--- config.mk ---
export PLATFORM = asap7
export DESIGN_NAME = input_debounce
export DESIGN_NICKNAME = d
export VERILOG_FILES = /design/src/rtl/input_debounce.sv
export SDC_FILE = /design/constraint.sdc
export NUM_CORES = 1
export LEC_CHECK = 0
export ABC_AREA = 1
export BUFFER_PORTS_ARGS = -buffer_cell BUFx2_ASAP7_75t_R
export CORE_UTILIZATION = 45
export CORNER = BC
export DETAILED_ROUTE_END_ITERATION = 10
export PLACE_DENSITY = 0.66
export REMOVE_ABC_BUFFERS = 1
export SYNTH_ARGS = -nofsm -noshare
export SYNTH_HDL_FRONTEND = slang
export SYNTH_SLANG_ARGS = --single-unit
--- constraint.sdc ---
# times in ps, capacitances in fF
create_clock -name clk -period 438 [get_ports clk]
set_clock_uncertainty 5 [all_clocks]
set_input_delay 21.9 -clock clk [delete_from_list [all_inputs] [get_ports clk]]
set_output_delay 21.9 -clock clk [all_outputs]
set_load 2 [all_outputs]
--- src/rtl/input_debounce.sv ---
// rtl/input_debounce.sv - 8-channel switch/button debouncer with 2-flop synchronizers.
// Optional step auto-repeat is enabled by defining DEBOUNCE_AUTOREPEAT_EN.
module input_debounce #(
    parameter int DB_CYCLES  = 1_000_000,
    parameter int RPT_DELAY  = 50_000_000,
    parameter int RPT_PERIOD = 10_000_000
) (
    input  logic       clk,
    input  logic       rst,
    input  logic       run_raw,
    input  logic       step_raw,
    input  logic       valid_raw,
    input  logic [4:0] in_raw,
    output logic       run,
    output logic       step,
    output logic       valid,
    output logic [4:0] in,
    output logic [7:0] changed
);

    typedef enum logic [1:0] {S0, C1, S1, C0} db_state_t;

    localparam logic [19:0] DB_LAST = 20'(DB_CYCLES - 1);

    logic [7:0] raw_vec;
    logic [7:0] sync1;
    logic [7:0] sync2;
    logic [7:0] level;
    logic [7:0] chg;

`ifdef DEBOUNCE_AUTOREPEAT_EN
    logic step_dip;
`endif

    assign raw_vec = {in_raw, valid_raw, step_raw, run_raw};

    always_ff @(posedge clk or posedge rst) begin
        if (rst) begin
            sync1 <= '0;
            sync2 <= '0;
        end else begin
            sync1 <= raw_vec;
            sync2 <= sync1;
        end
    end

    for (genvar g = 0; g < 8; g++) begin : g_ch
        db_state_t   st;
        logic [19:0] cnt;
        logic [19:0] cnt_inc;
        logic        lvl;
        logic        pulse;

        assign cnt_inc = cnt + 20'd1;

        // The cycle that moves S0->C1 is the first stable sample, so the commit
        // happens when the incremented count lands on DB_CYCLES-1.
        always_ff @(posedge clk or posedge rst) begin
            if (rst) begin
                st    <= S0;
                cnt   <= '0;
                lvl   <= 1'b0;
                pulse <= 1'b0;
            end else begin
                pulse <= 1'b0;
                case (st)
                    S0: begin
                        if (sync2[g]) begin
                            cnt <= '0;
                            if (DB_CYCLES == 1) begin
                                st    <= S1;
                                lvl   <= 1'b1;
                                pulse <= 1'b1;
                            end else begin
                                st <= C1;
                            end
                        end
                    end
                    C1: begin
                        if (!sync2[g]) begin
                            st  <= S0;
                            cnt <= '0;
                        end else if (cnt_inc == DB_LAST) begin
                            st    <= S1;
                            cnt   <= '0;
                            lvl   <= 1'b1;
                            pulse <= 1'b1;
                        end else begin
                            cnt <= cnt_inc;
                        end
                    end
                    S1: begin
                        if (!sync2[g]) begin
                            cnt <= '0;
                            if (DB_CYCLES == 1) begin
                                st    <= S0;
                                lvl   <= 1'b0;
                                pulse <= 1'b1;
                            end else begin
                                st <= C0;
                            end
                        end
                    end
                    C0: begin
                        if (sync2[g]) begin
                            st  <= S1;
                            cnt <= '0;
                        end else if (cnt_inc == DB_LAST) begin
                            st    <= S0;
                            cnt   <= '0;
                            lvl   <= 1'b0;
                            pulse <= 1'b1;
                        end else begin
                            cnt <= cnt_inc;
                        end
                    end
                    default: begin
                        st  <= S0;
                        cnt <= '0;
                    end
                endcase
            end
        end

        assign level[g] = lvl;
        assign chg[g]   = pulse;

`ifdef DEBOUNCE_AUTOREPEAT_EN
        if (g == 1) begin : g_rpt
            localparam logic [25:0] RD_LAST = 26'(RPT_DELAY - 1);
            localparam logic [25:0] RP_LAST = 26'(RPT_PERIOD - 1);

            logic [25:0] rpt_cnt;
            logic        rpt_on;

            // A dip already in progress is held through C0 so a release mid-dip
            // leaves step low; a bounce back to S1 clears it.
            always_ff @(posedge clk or posedge rst) begin
                if (rst) begin
                    rpt_cnt  <= '0;
                    rpt_on   <= 1'b0;
                    step_dip <= 1'b0;
                end else if (st == S1) begin
                    if (!rpt_on) begin
                        if (rpt_cnt == RD_LAST) begin
                            rpt_on   <= 1'b1;
                            rpt_cnt  <= '0;
                            step_dip <= 1'b1;
                        end else begin
                            rpt_cnt  <= rpt_cnt + 26'd1;
                            step_dip <= 1'b0;
                        end
                    end else begin
                        if (rpt_cnt == RP_LAST) begin
                            rpt_cnt  <= '0;
                            step_dip <= 1'b1;
                        end else begin
                            rpt_cnt <= rpt_cnt + 26'd1;
                            if (rpt_cnt == 26'd1) begin
                                step_dip <= 1'b0;
                            end
                        end
                    end
                end else begin
                    rpt_cnt <= '0;
                    rpt_on  <= 1'b0;
                    if (!(st == C0 && !sync2[1])) begin
                        step_dip <= 1'b0;
                    end
                end
            end
        end
`endif
    end

    assign run = level[0];
`ifdef DEBOUNCE_AUTOREPEAT_EN
    assign step = level[1] & ~step_dip;
`else
    assign step = level[1];
`endif
    assign valid   = level[2];
    assign in      = level[7:3];
    assign changed = chg;

endmodule
==> results of run 1 <==
[worst reg2reg max path, stage by stage, from the launching register on]
cell         delay, ps
DFFASRHQNx1         53
NOR2x1              23
NAND2x2             23
NOR2x2              20
NAND2x1             20
NOR2x1              18
XOR2x2              29
NOR2x1              10
NAND3x1             15
NOR2x1              17
NAND2x2             16
NAND2x1             57
AOI21x1             27
[worst paths after layout]
kind / from / end / slack, ps
worst max-delay path: g_ch[6].cnt[0]$_DFFE_PP0P_ / g_ch[6].cnt[1]$_DFFE_PP0P_ / 93
worst min-delay path: rst / sync2[3]$_DFF_PP0_ / 8
worst max register to register: g_ch[6].cnt[0]$_DFFE_PP0P_ / g_ch[6].cnt[1]$_DFFE_PP0P_ / 93
worst min register to register: sync1[2]$_DFF_PP0_ / sync2[2]$_DFF_PP0_ / 23
max in group asynchronous: rst / sync2[1]$_DFF_PP0_ / 305
min in group clk: in_raw[1] / sync1[4]$_DFF_PP0_ / 12
[final cells by class]
cell class                      count  share of cell area [%]
Multi-Input combinational cell    990                    49.2
Sequential cell                   208                    34.9
Inverter                          266                    5.24
Tie cell                          208                    4.02
Timing Repair Buffer               71                    2.37
Clock buffer                       18                    2.15
Tap cell                          156                    2.01
Clock inverter                      5                   0.174
[flip-flops by register name (all words and copies together) (netlist names)]
| signal | flops |
|---|---|
| g_ch.pulse | 8 |
| run | 1 |
| sync1 | 8 |
| g_ch.lvl | 5 |
| valid | 1 |
| g_ch.cnt | 160 |
| g_ch.st | 16 |
| sync2 | 8 |
| step | 1 |
[cell usage after synthesis, drive strengths merged]
library cell / count / area [sq um]
AO22: 6 / 0.787
DFFASRHQN: 208 / 78.8
NAND3: 51 / 8.70
BUF: 44 / 4.21
AND4: 9 / 0.919
OR5: 1 / 0.117
AOI211: 1 / 0.175
AND2: 42 / 3.67
OAI22: 39 / 5.69
XNOR2: 24 / 3.85
NAND2: 254 / 23.4
TIEHI: 1 / 0.0437
AO21: 26 / 2.29
NOR3: 23 / 3.95
AOI21: 32 / 3.73
INV: 266 / 11.8
NOR2: 190 / 17.5
AO31: 1 / 0.233
OA21: 5 / 0.510
OR2: 13 / 1.14
AO32: 2 / 0.233
AND3: 33 / 2.89
OR4: 10 / 1.02
OR3: 1 / 0.0875
XOR2: 86 / 13.8
OAI21: 141 / 16.4
[power groups by stage]
stage	Clock (mW)	Sequential, mW	Combinational, mW
final	0.578	0.563	0.400
after CTS	0.590	0.563	0.402
after floorplan	0	0.569	0.347
after global routing	0.611	0.566	0.420
after global placement	0	0.572	0.390
after detailed placement	0	0.573	0.394
[layer usage]
layer	GRT usage, %	wire length (um)
M2	16.5	1310
M3	14.3	1560
M4	1.17	144
M5	0.920	50
M6	0	0
M7	0	0
[repair_timing]
item / CTS / global route
hold buffers: 41 / 1
resized for setup: 0 / 0
endpoints found under the hold margin: 40 / 7
[cell families after synthesis]
group	after synthesis	share of synthesized area, %
compound gates	253	14.6
xor+xnor	110	8.58
buf+inv	310	7.78
flops	208	38.3
other cells	1	0.0212
simple gates	627	30.8
==> results.sh, run 1 <==
export IMPL_clkPwrFrac_pct=37.5
export IMPL_status="finished clean"
export IMPL_nFillCells=2349
export IMPL_setup_viol=0
export IMPL_ys_seq_elements=208
export IMPL_multi_input_area_sq_um=111
export IMPL_p_comb_share_pct=26.0
export IMPL_initial_utilization_pct=45.9
export IMPL_required_ps=480
export IMPL_mostFrequentLayoutCell="INVx1"
export IMPL_cts_sinks=208
export IMPL_antenna_cells=0
export IMPL_grt_pass1_wl_mm=5.24
export IMPL_die_area_sq_um=547
export IMPL_wl_mm=3.06
export IMPL_place_inst=1857
export IMPL_hold_slack_ps=8.32
export IMPL_pre_cts_ws_ps=94.7
export IMPL_most_common_layout_cells="INVx1 (256), NAND2x1 (234), DFFASRHQNx1 (208), TIEHIx1 (208), NOR2x1 (175)"
export IMPL_endpoint_kind="flop"
export IMPL_worstSetupPathType="flop to flop"
export IMPL_crit_family="simple AND/OR/NAND/NOR gates"
export IMPL_yosysUniqueCellTypes=38
export IMPL_fin_area_sq_um=226
export IMPL_rows=78
export IMPL_path_cells="NOR2x1, NAND2x2, NOR2x2, NAND2x1, NOR2x1, XOR2x2, NOR2x1, NAND3x1, NOR2x1, NAND2x2, NAND2x1, AOI21x1"
export IMPL_gp_congestion=0.551
export IMPL_final_layout_size_suffix_gt1_share_pct=17.8
export IMPL_hpwlAfterDp_mm=2.21
export IMPL_grt_pass1_vias=11700
export IMPL_wl_per_cell_um=1.59
export IMPL_drcViolationCount=0
export IMPL_p_int_mw=0.929
export IMPL_cp_common_cell="NOR2x1"
export IMPL_slew_headroom_pct=35.2
export IMPL_utilization_pct=50.3
export IMPL_max_stage_delay_ps=57
export IMPL_p_sw_mw=0.611
export IMPL_synthCells=1509
export IMPL_dieHeight_um=23.4
export IMPL_final_antenna_net_count=0
export IMPL_final_nets=1769
export IMPL_swShare_pct=39.7
export IMPL_port_buffers=25
export IMPL_crit_path_top_delay_cell="NAND2x1"
export IMPL_crit_fanout=20
export IMPL_rr_worst_depth=12
export IMPL_ir_drop_uv=5710
export IMPL_areaGrowthSynthToFinish_pct=9.71
export IMPL_synth_area_per_cell_sq_um=0.137
export IMPL_htree_levels=1
export IMPL_finalHoldViolCount=0
export IMPL_start_kind="flop"
export IMPL_crit_buf_inv=0
export IMPL_setup_slack_ps=92.7
export IMPL_p_seq_share_pct=36.5
export IMPL_placed_cell_area_sq_um=218
export IMPL_regArea_sq_um=78.8
export IMPL_firstDrtPassIters=3
export IMPL_first_iter_violations=184
export IMPL_cts_root_buf="BUFx8"
export IMPL_core_area_sq_um=449
export IMPL_clock_fmax_ghz=2.90
export IMPL_syn_cell_area_sq_um=206
export IMPL_cts_tree="done"
export IMPL_yosys_warnings=1
export IMPL_grt_ovfl_total=0
export IMPL_viasPerCell=6.39
export IMPL_p_leak_nw=110
export IMPL_worstMarginPinSlew_ps=207
export IMPL_rsz0062_at_grt="false"
export IMPL_grtUsageTotal_pct=6.77
export IMPL_cts_buffers=14
export IMPL_power_mw=1.54
export IMPL_powerDensity_nw_per_um2=6810
export IMPL_postCtsSetupBuffers=0
export IMPL_worstHoldPathType="input port to asynchronous set/reset pin"
export IMPL_clock_latency_ps=63
export IMPL_cp_depth=12
export IMPL_layout_cells_non_filler=1922
export IMPL_drv_slew=0
export IMPL_setup_tns_final_ps=0
export IMPL_crit_arrival_ps=387
export IMPL_fin_crit_ps=345
export IMPL_fin_crit_sh_pct=78.8
export IMPL_grt_max_degree=76
export IMPL_ys_seq_area_share_pct=38.3
export IMPL_boundaryPins=26
export IMPL_vias=12300
export IMPL_die_w_um=23.4
export IMPL_path_clk_slew_ps=12
export IMPL_cap_viol_max_count=0
export IMPL_clk_path_buf_depth=3
No activity file was read; power rests on OpenSTA's default activity.
==> run 2: changes to the inputs <==
--- a/config.mk
+++ b/config.mk
@@ -5,12 +5,12 @@
 export SDC_FILE = /design/constraint.sdc
 export NUM_CORES = 1
 export LEC_CHECK = 0
-export ABC_AREA = 1
+export ABC_AREA = 0
 export BUFFER_PORTS_ARGS = -buffer_cell BUFx2_ASAP7_75t_R
 export CORE_UTILIZATION = 45
 export CORNER = BC
 export DETAILED_ROUTE_END_ITERATION = 10
-export PLACE_DENSITY = 0.66
+export PLACE_DENSITY = 0.68
 export REMOVE_ABC_BUFFERS = 1
 export SYNTH_ARGS = -nofsm -noshare
 export SYNTH_HDL_FRONTEND = slang
==> constraint.sdc (replaced) <==
# times in ps, capacitances in fF
create_clock -name clk -period 300 [get_ports clk]
set_clock_uncertainty 5 [all_clocks]
set_input_delay 15 -clock clk [delete_from_list [all_inputs] [get_ports clk]]
set_output_delay 15 -clock clk [all_outputs]
set_load 2 [all_outputs]
==> run 2 against run 1 <==
Effect of this change: via count grew 2.1%; setup slack got worse by 89 ps; cell area down 9.3%; synthesized cell count fell by 16%; critical path depth fell by 3; critical path type unchanged; highest routed layer unchanged.
==> results.sh, run 2 <==
export IMPL_status="finished clean"
export IMPL_setup_slack_ps=3.90
export IMPL_crit_arrival_ps=359
export IMPL_synth_area_per_cell_sq_um=0.135
export IMPL_cts_tree="done"
export IMPL_drcViolationCount=0
export IMPL_worstHoldPathType="input port to flop"
export IMPL_cp_endpoint="g_ch[5].cnt[9]$_DFFE_PP0P_"
export IMPL_place_inst=1698
export IMPL_cts_sinks=208
export IMPL_areaGrowthSynthToFinish_pct=19.3
export IMPL_synth_xor_area_share_pct=3.18
export IMPL_pre_cts_ws_ps=4.15
export IMPL_core_area_sq_um=379
export IMPL_largest_reg_flops=160
export IMPL_synth_simple_area_share_pct=24.3
export IMPL_finalHoldViolCount=0
export IMPL_clock_latency_ps=74
export IMPL_die_w_um=21.5
export IMPL_crit_fanout=7
export IMPL_vias=12600
export IMPL_gp_congestion=0.537
export IMPL_final_layout_size_suffix_gt1_share_pct=25.4
export IMPL_cts_root_buf="BUFx4"
export IMPL_nFillCells=1959
export IMPL_ir_drop_uv=4280
export IMPL_utilization_pct=54.1
export IMPL_final_nets=1656
export IMPL_die_area_sq_um=464
export IMPL_yosys_area_top_type_share_pct=45.9
export IMPL_yosysUniqueCellTypes=40
export IMPL_worstSetupPathType="flop to flop"
export IMPL_fin_crit_ps=296
export IMPL_multi_input_area_sq_um=79.9
export IMPL_grt_pass1_vias=11600
export IMPL_path_cells="OR5x1, OR5x1, OA21x2, OR4x1, OR5x1, AND2x4, BUFx6f, AO21x1, AO21x1"
export IMPL_most_common_layout_cells="DFFASRHQNx1 (208), TIEHIx1 (208), INVx1 (207), AO21x1 (163), BUFx3 (109)"
export IMPL_hpwlAfterDp_mm=2.09
export IMPL_crit_path_top_delay_cell="OR5x1"
export IMPL_yosys_warnings=1
export IMPL_required_ps=363
export IMPL_rsz0062_at_grt="true"
export IMPL_wl_per_cell_um=1.68
export IMPL_clock_fmax_ghz=3.38
export IMPL_initial_utilization_pct=45.4
export IMPL_setup_viol=0
export IMPL_max_stage_delay_ps=45
export IMPL_boundaryPins=26
export IMPL_endpoint_kind="flop"
export IMPL_powerDensity_nw_per_um2=11000
export IMPL_cts_buffers=26
export IMPL_start_kind="flop"
export IMPL_rr_worst_depth=9
export IMPL_port_buffers=25
export IMPL_ys_seq_elements=208
export IMPL_async_flop_share_pct=100
export IMPL_r2r_end="g_ch[5].cnt[9]$_DFFE_PP0P_"
export IMPL_regArea_sq_um=78.8
export IMPL_p_leak_nw=110
export IMPL_first_iter_violations=275
export IMPL_timing_rr_start="g_ch[5].cnt[0]$_DFFE_PP0P_"
export IMPL_fin_area_sq_um=205
export IMPL_viasPerCell=6.95
export IMPL_grt_pass1_wl_mm=5.17
export IMPL_placed_cell_area_sq_um=193
export IMPL_firstDrtPassIters=4
export IMPL_synth_comb_area_leader="simple AND/OR/NAND/NOR gates"
export IMPL_path_clk_slew_ps=12
export IMPL_worstMarginPinSlew_ps=155
export IMPL_synth_compound_area_share_pct=18.9
export IMPL_top_regs="g_ch.cnt (160), g_ch.st (16)"
export IMPL_synth_main_ff_cell="DFFASRHQNx1"
export IMPL_cap_viol_max_count=0
export IMPL_slew_headroom_pct=51.6
export IMPL_grt_max_degree=57
export IMPL_wl_mm=3.04
export IMPL_dieHeight_um=21.5
export IMPL_synthAdderAreaFrac_pct=0
export IMPL_worstSetupStartpoint="g_ch[5].cnt[0]$_DFFE_PP0P_"
export IMPL_htree_levels=1
export IMPL_antenna_cells=0
export IMPL_clk_path_buf_depth=3
export IMPL_drv_slew=0
export IMPL_final_antenna_net_count=0
export IMPL_layout_cells_non_filler=1807
export IMPL_synthCells=1270
export IMPL_syn_cell_area_sq_um=172
export IMPL_synthTopCellsByCount="DFFASRHQNx1 (208), INVx1 (208), AO21x1 (163)"
export IMPL_rows=72
export IMPL_regMostFlops="g_ch.cnt"
export IMPL_cp_common_cell="OR5x1"
export IMPL_ys_seq_area_share_pct=45.9
export IMPL_grt_ovfl_total=0
export IMPL_fin_crit_sh_pct=98.7
export IMPL_grtUsageTotal_pct=8.05
export IMPL_r2r_slack_ps=4
export IMPL_yosys_top_cells_area="DFFASRHQNx1 (46%), AO21x1 (8.3%), INVx1 (5.3%)"
export IMPL_yosys_area_top_type="DFFASRHQNx1"
## run 2: cell types whose count changed after synthesis, moves of 46 or more
cell | previous run | this run
INVx1 | 257 | 208
NAND2x1 | 234 | 41
NAND3x1 | 47 | 1
XOR2x2 | 84 | 6
OAI21x1 | 141 | 37
AO21x1 | 25 | 163
OR3x1 | 1 | 75
NOR2x1 | 175 | 55
OR2x2 | 13 | 60
## run 2: power by group
part           switching (mW)  internal [mW]
clock                   0.374          0.604
combinational           0.319          0.231
sequential             0.0473          0.674
total                   0.740           1.51
## run 2: area by class of cell
class | count | area share [%]
Tie cell | 208 | 4.43
Sequential cell | 208 | 38.4
Clock buffer | 45 | 3.48
Multi-Input combinational cell | 798 | 39.0
Tap cell | 144 | 2.05
Timing Repair Buffer | 196 | 8.20
Inverter | 208 | 4.45
## run 2: logic make-up (layout without fill, tap and decap cells)
family          after synthesis  in the layout
flops                       208            208
other cells                   1            208
buf+inv                     264            449
simple gates                446            447
compound gates              317            317
xor+xnor                     34             34
## run 2: what timing repair did
item                       in CTS  in global routing
gates resized for setup         0                  3
setup endpoints to repair       0                 19
setup buffers                   0                 10
hold endpoints to repair       56                  2
hold buffers                   52                  1
## run 2: per-stage QoR
step,total power [mW],hold slack [ps],setup TNS [ps]
after floorplan,1.15,0.0282,-24533
final,2.25,6.81,0
after detailed placement,1.26,11.1,0
after CTS,2.26,1.16,0
after global routing,2.33,0.974,-0.734
after global placement,1.26,11.0,0
## run 2: how the worst min path moves through the flow
| stage | startpoint | to | slack, ps | cells after the start |
|---|---|---|---|---|
| 2_1_floorplan | run_raw | sync1[0]$_DFF_PP0_ | 0.03 | 0 |
| 3_3_place_gp | in_raw[3] | sync1[6]$_DFF_PP0_ | 11 | 1 |
| 3_5_place_dp | run_raw | sync1[0]$_DFF_PP0_ | 11 | 1 |
| 4_1_cts | rst | g_ch[0].cnt[4]$_DFFE_PP0P_ | 1 | 6 |
| 5_1_grt | step_raw | sync1[1]$_DFF_PP0_ | 1 | 7 |
| 6_report | step_raw | sync1[1]$_DFF_PP0_ | 7 | 7 |
## run 2: worst max-delay path: cells and delay by family, from the launching register on
kind	cells	cell delay (ps)
and+or+nand+nor	5	174
DFF	1	43
buffers and inverters	1	15
AOI/OAI and AO/OA	3	51
## run 2: metal layers
metal	GRT usage [%]	vias to the layer above	wire (um)
M1	-	4943	-
M3	17.0	570	1550
M7	0	-	0
M4	1.45	53	218
M2	19.4	6984	1210
M5	1.47	0	72
M6	0	0	0
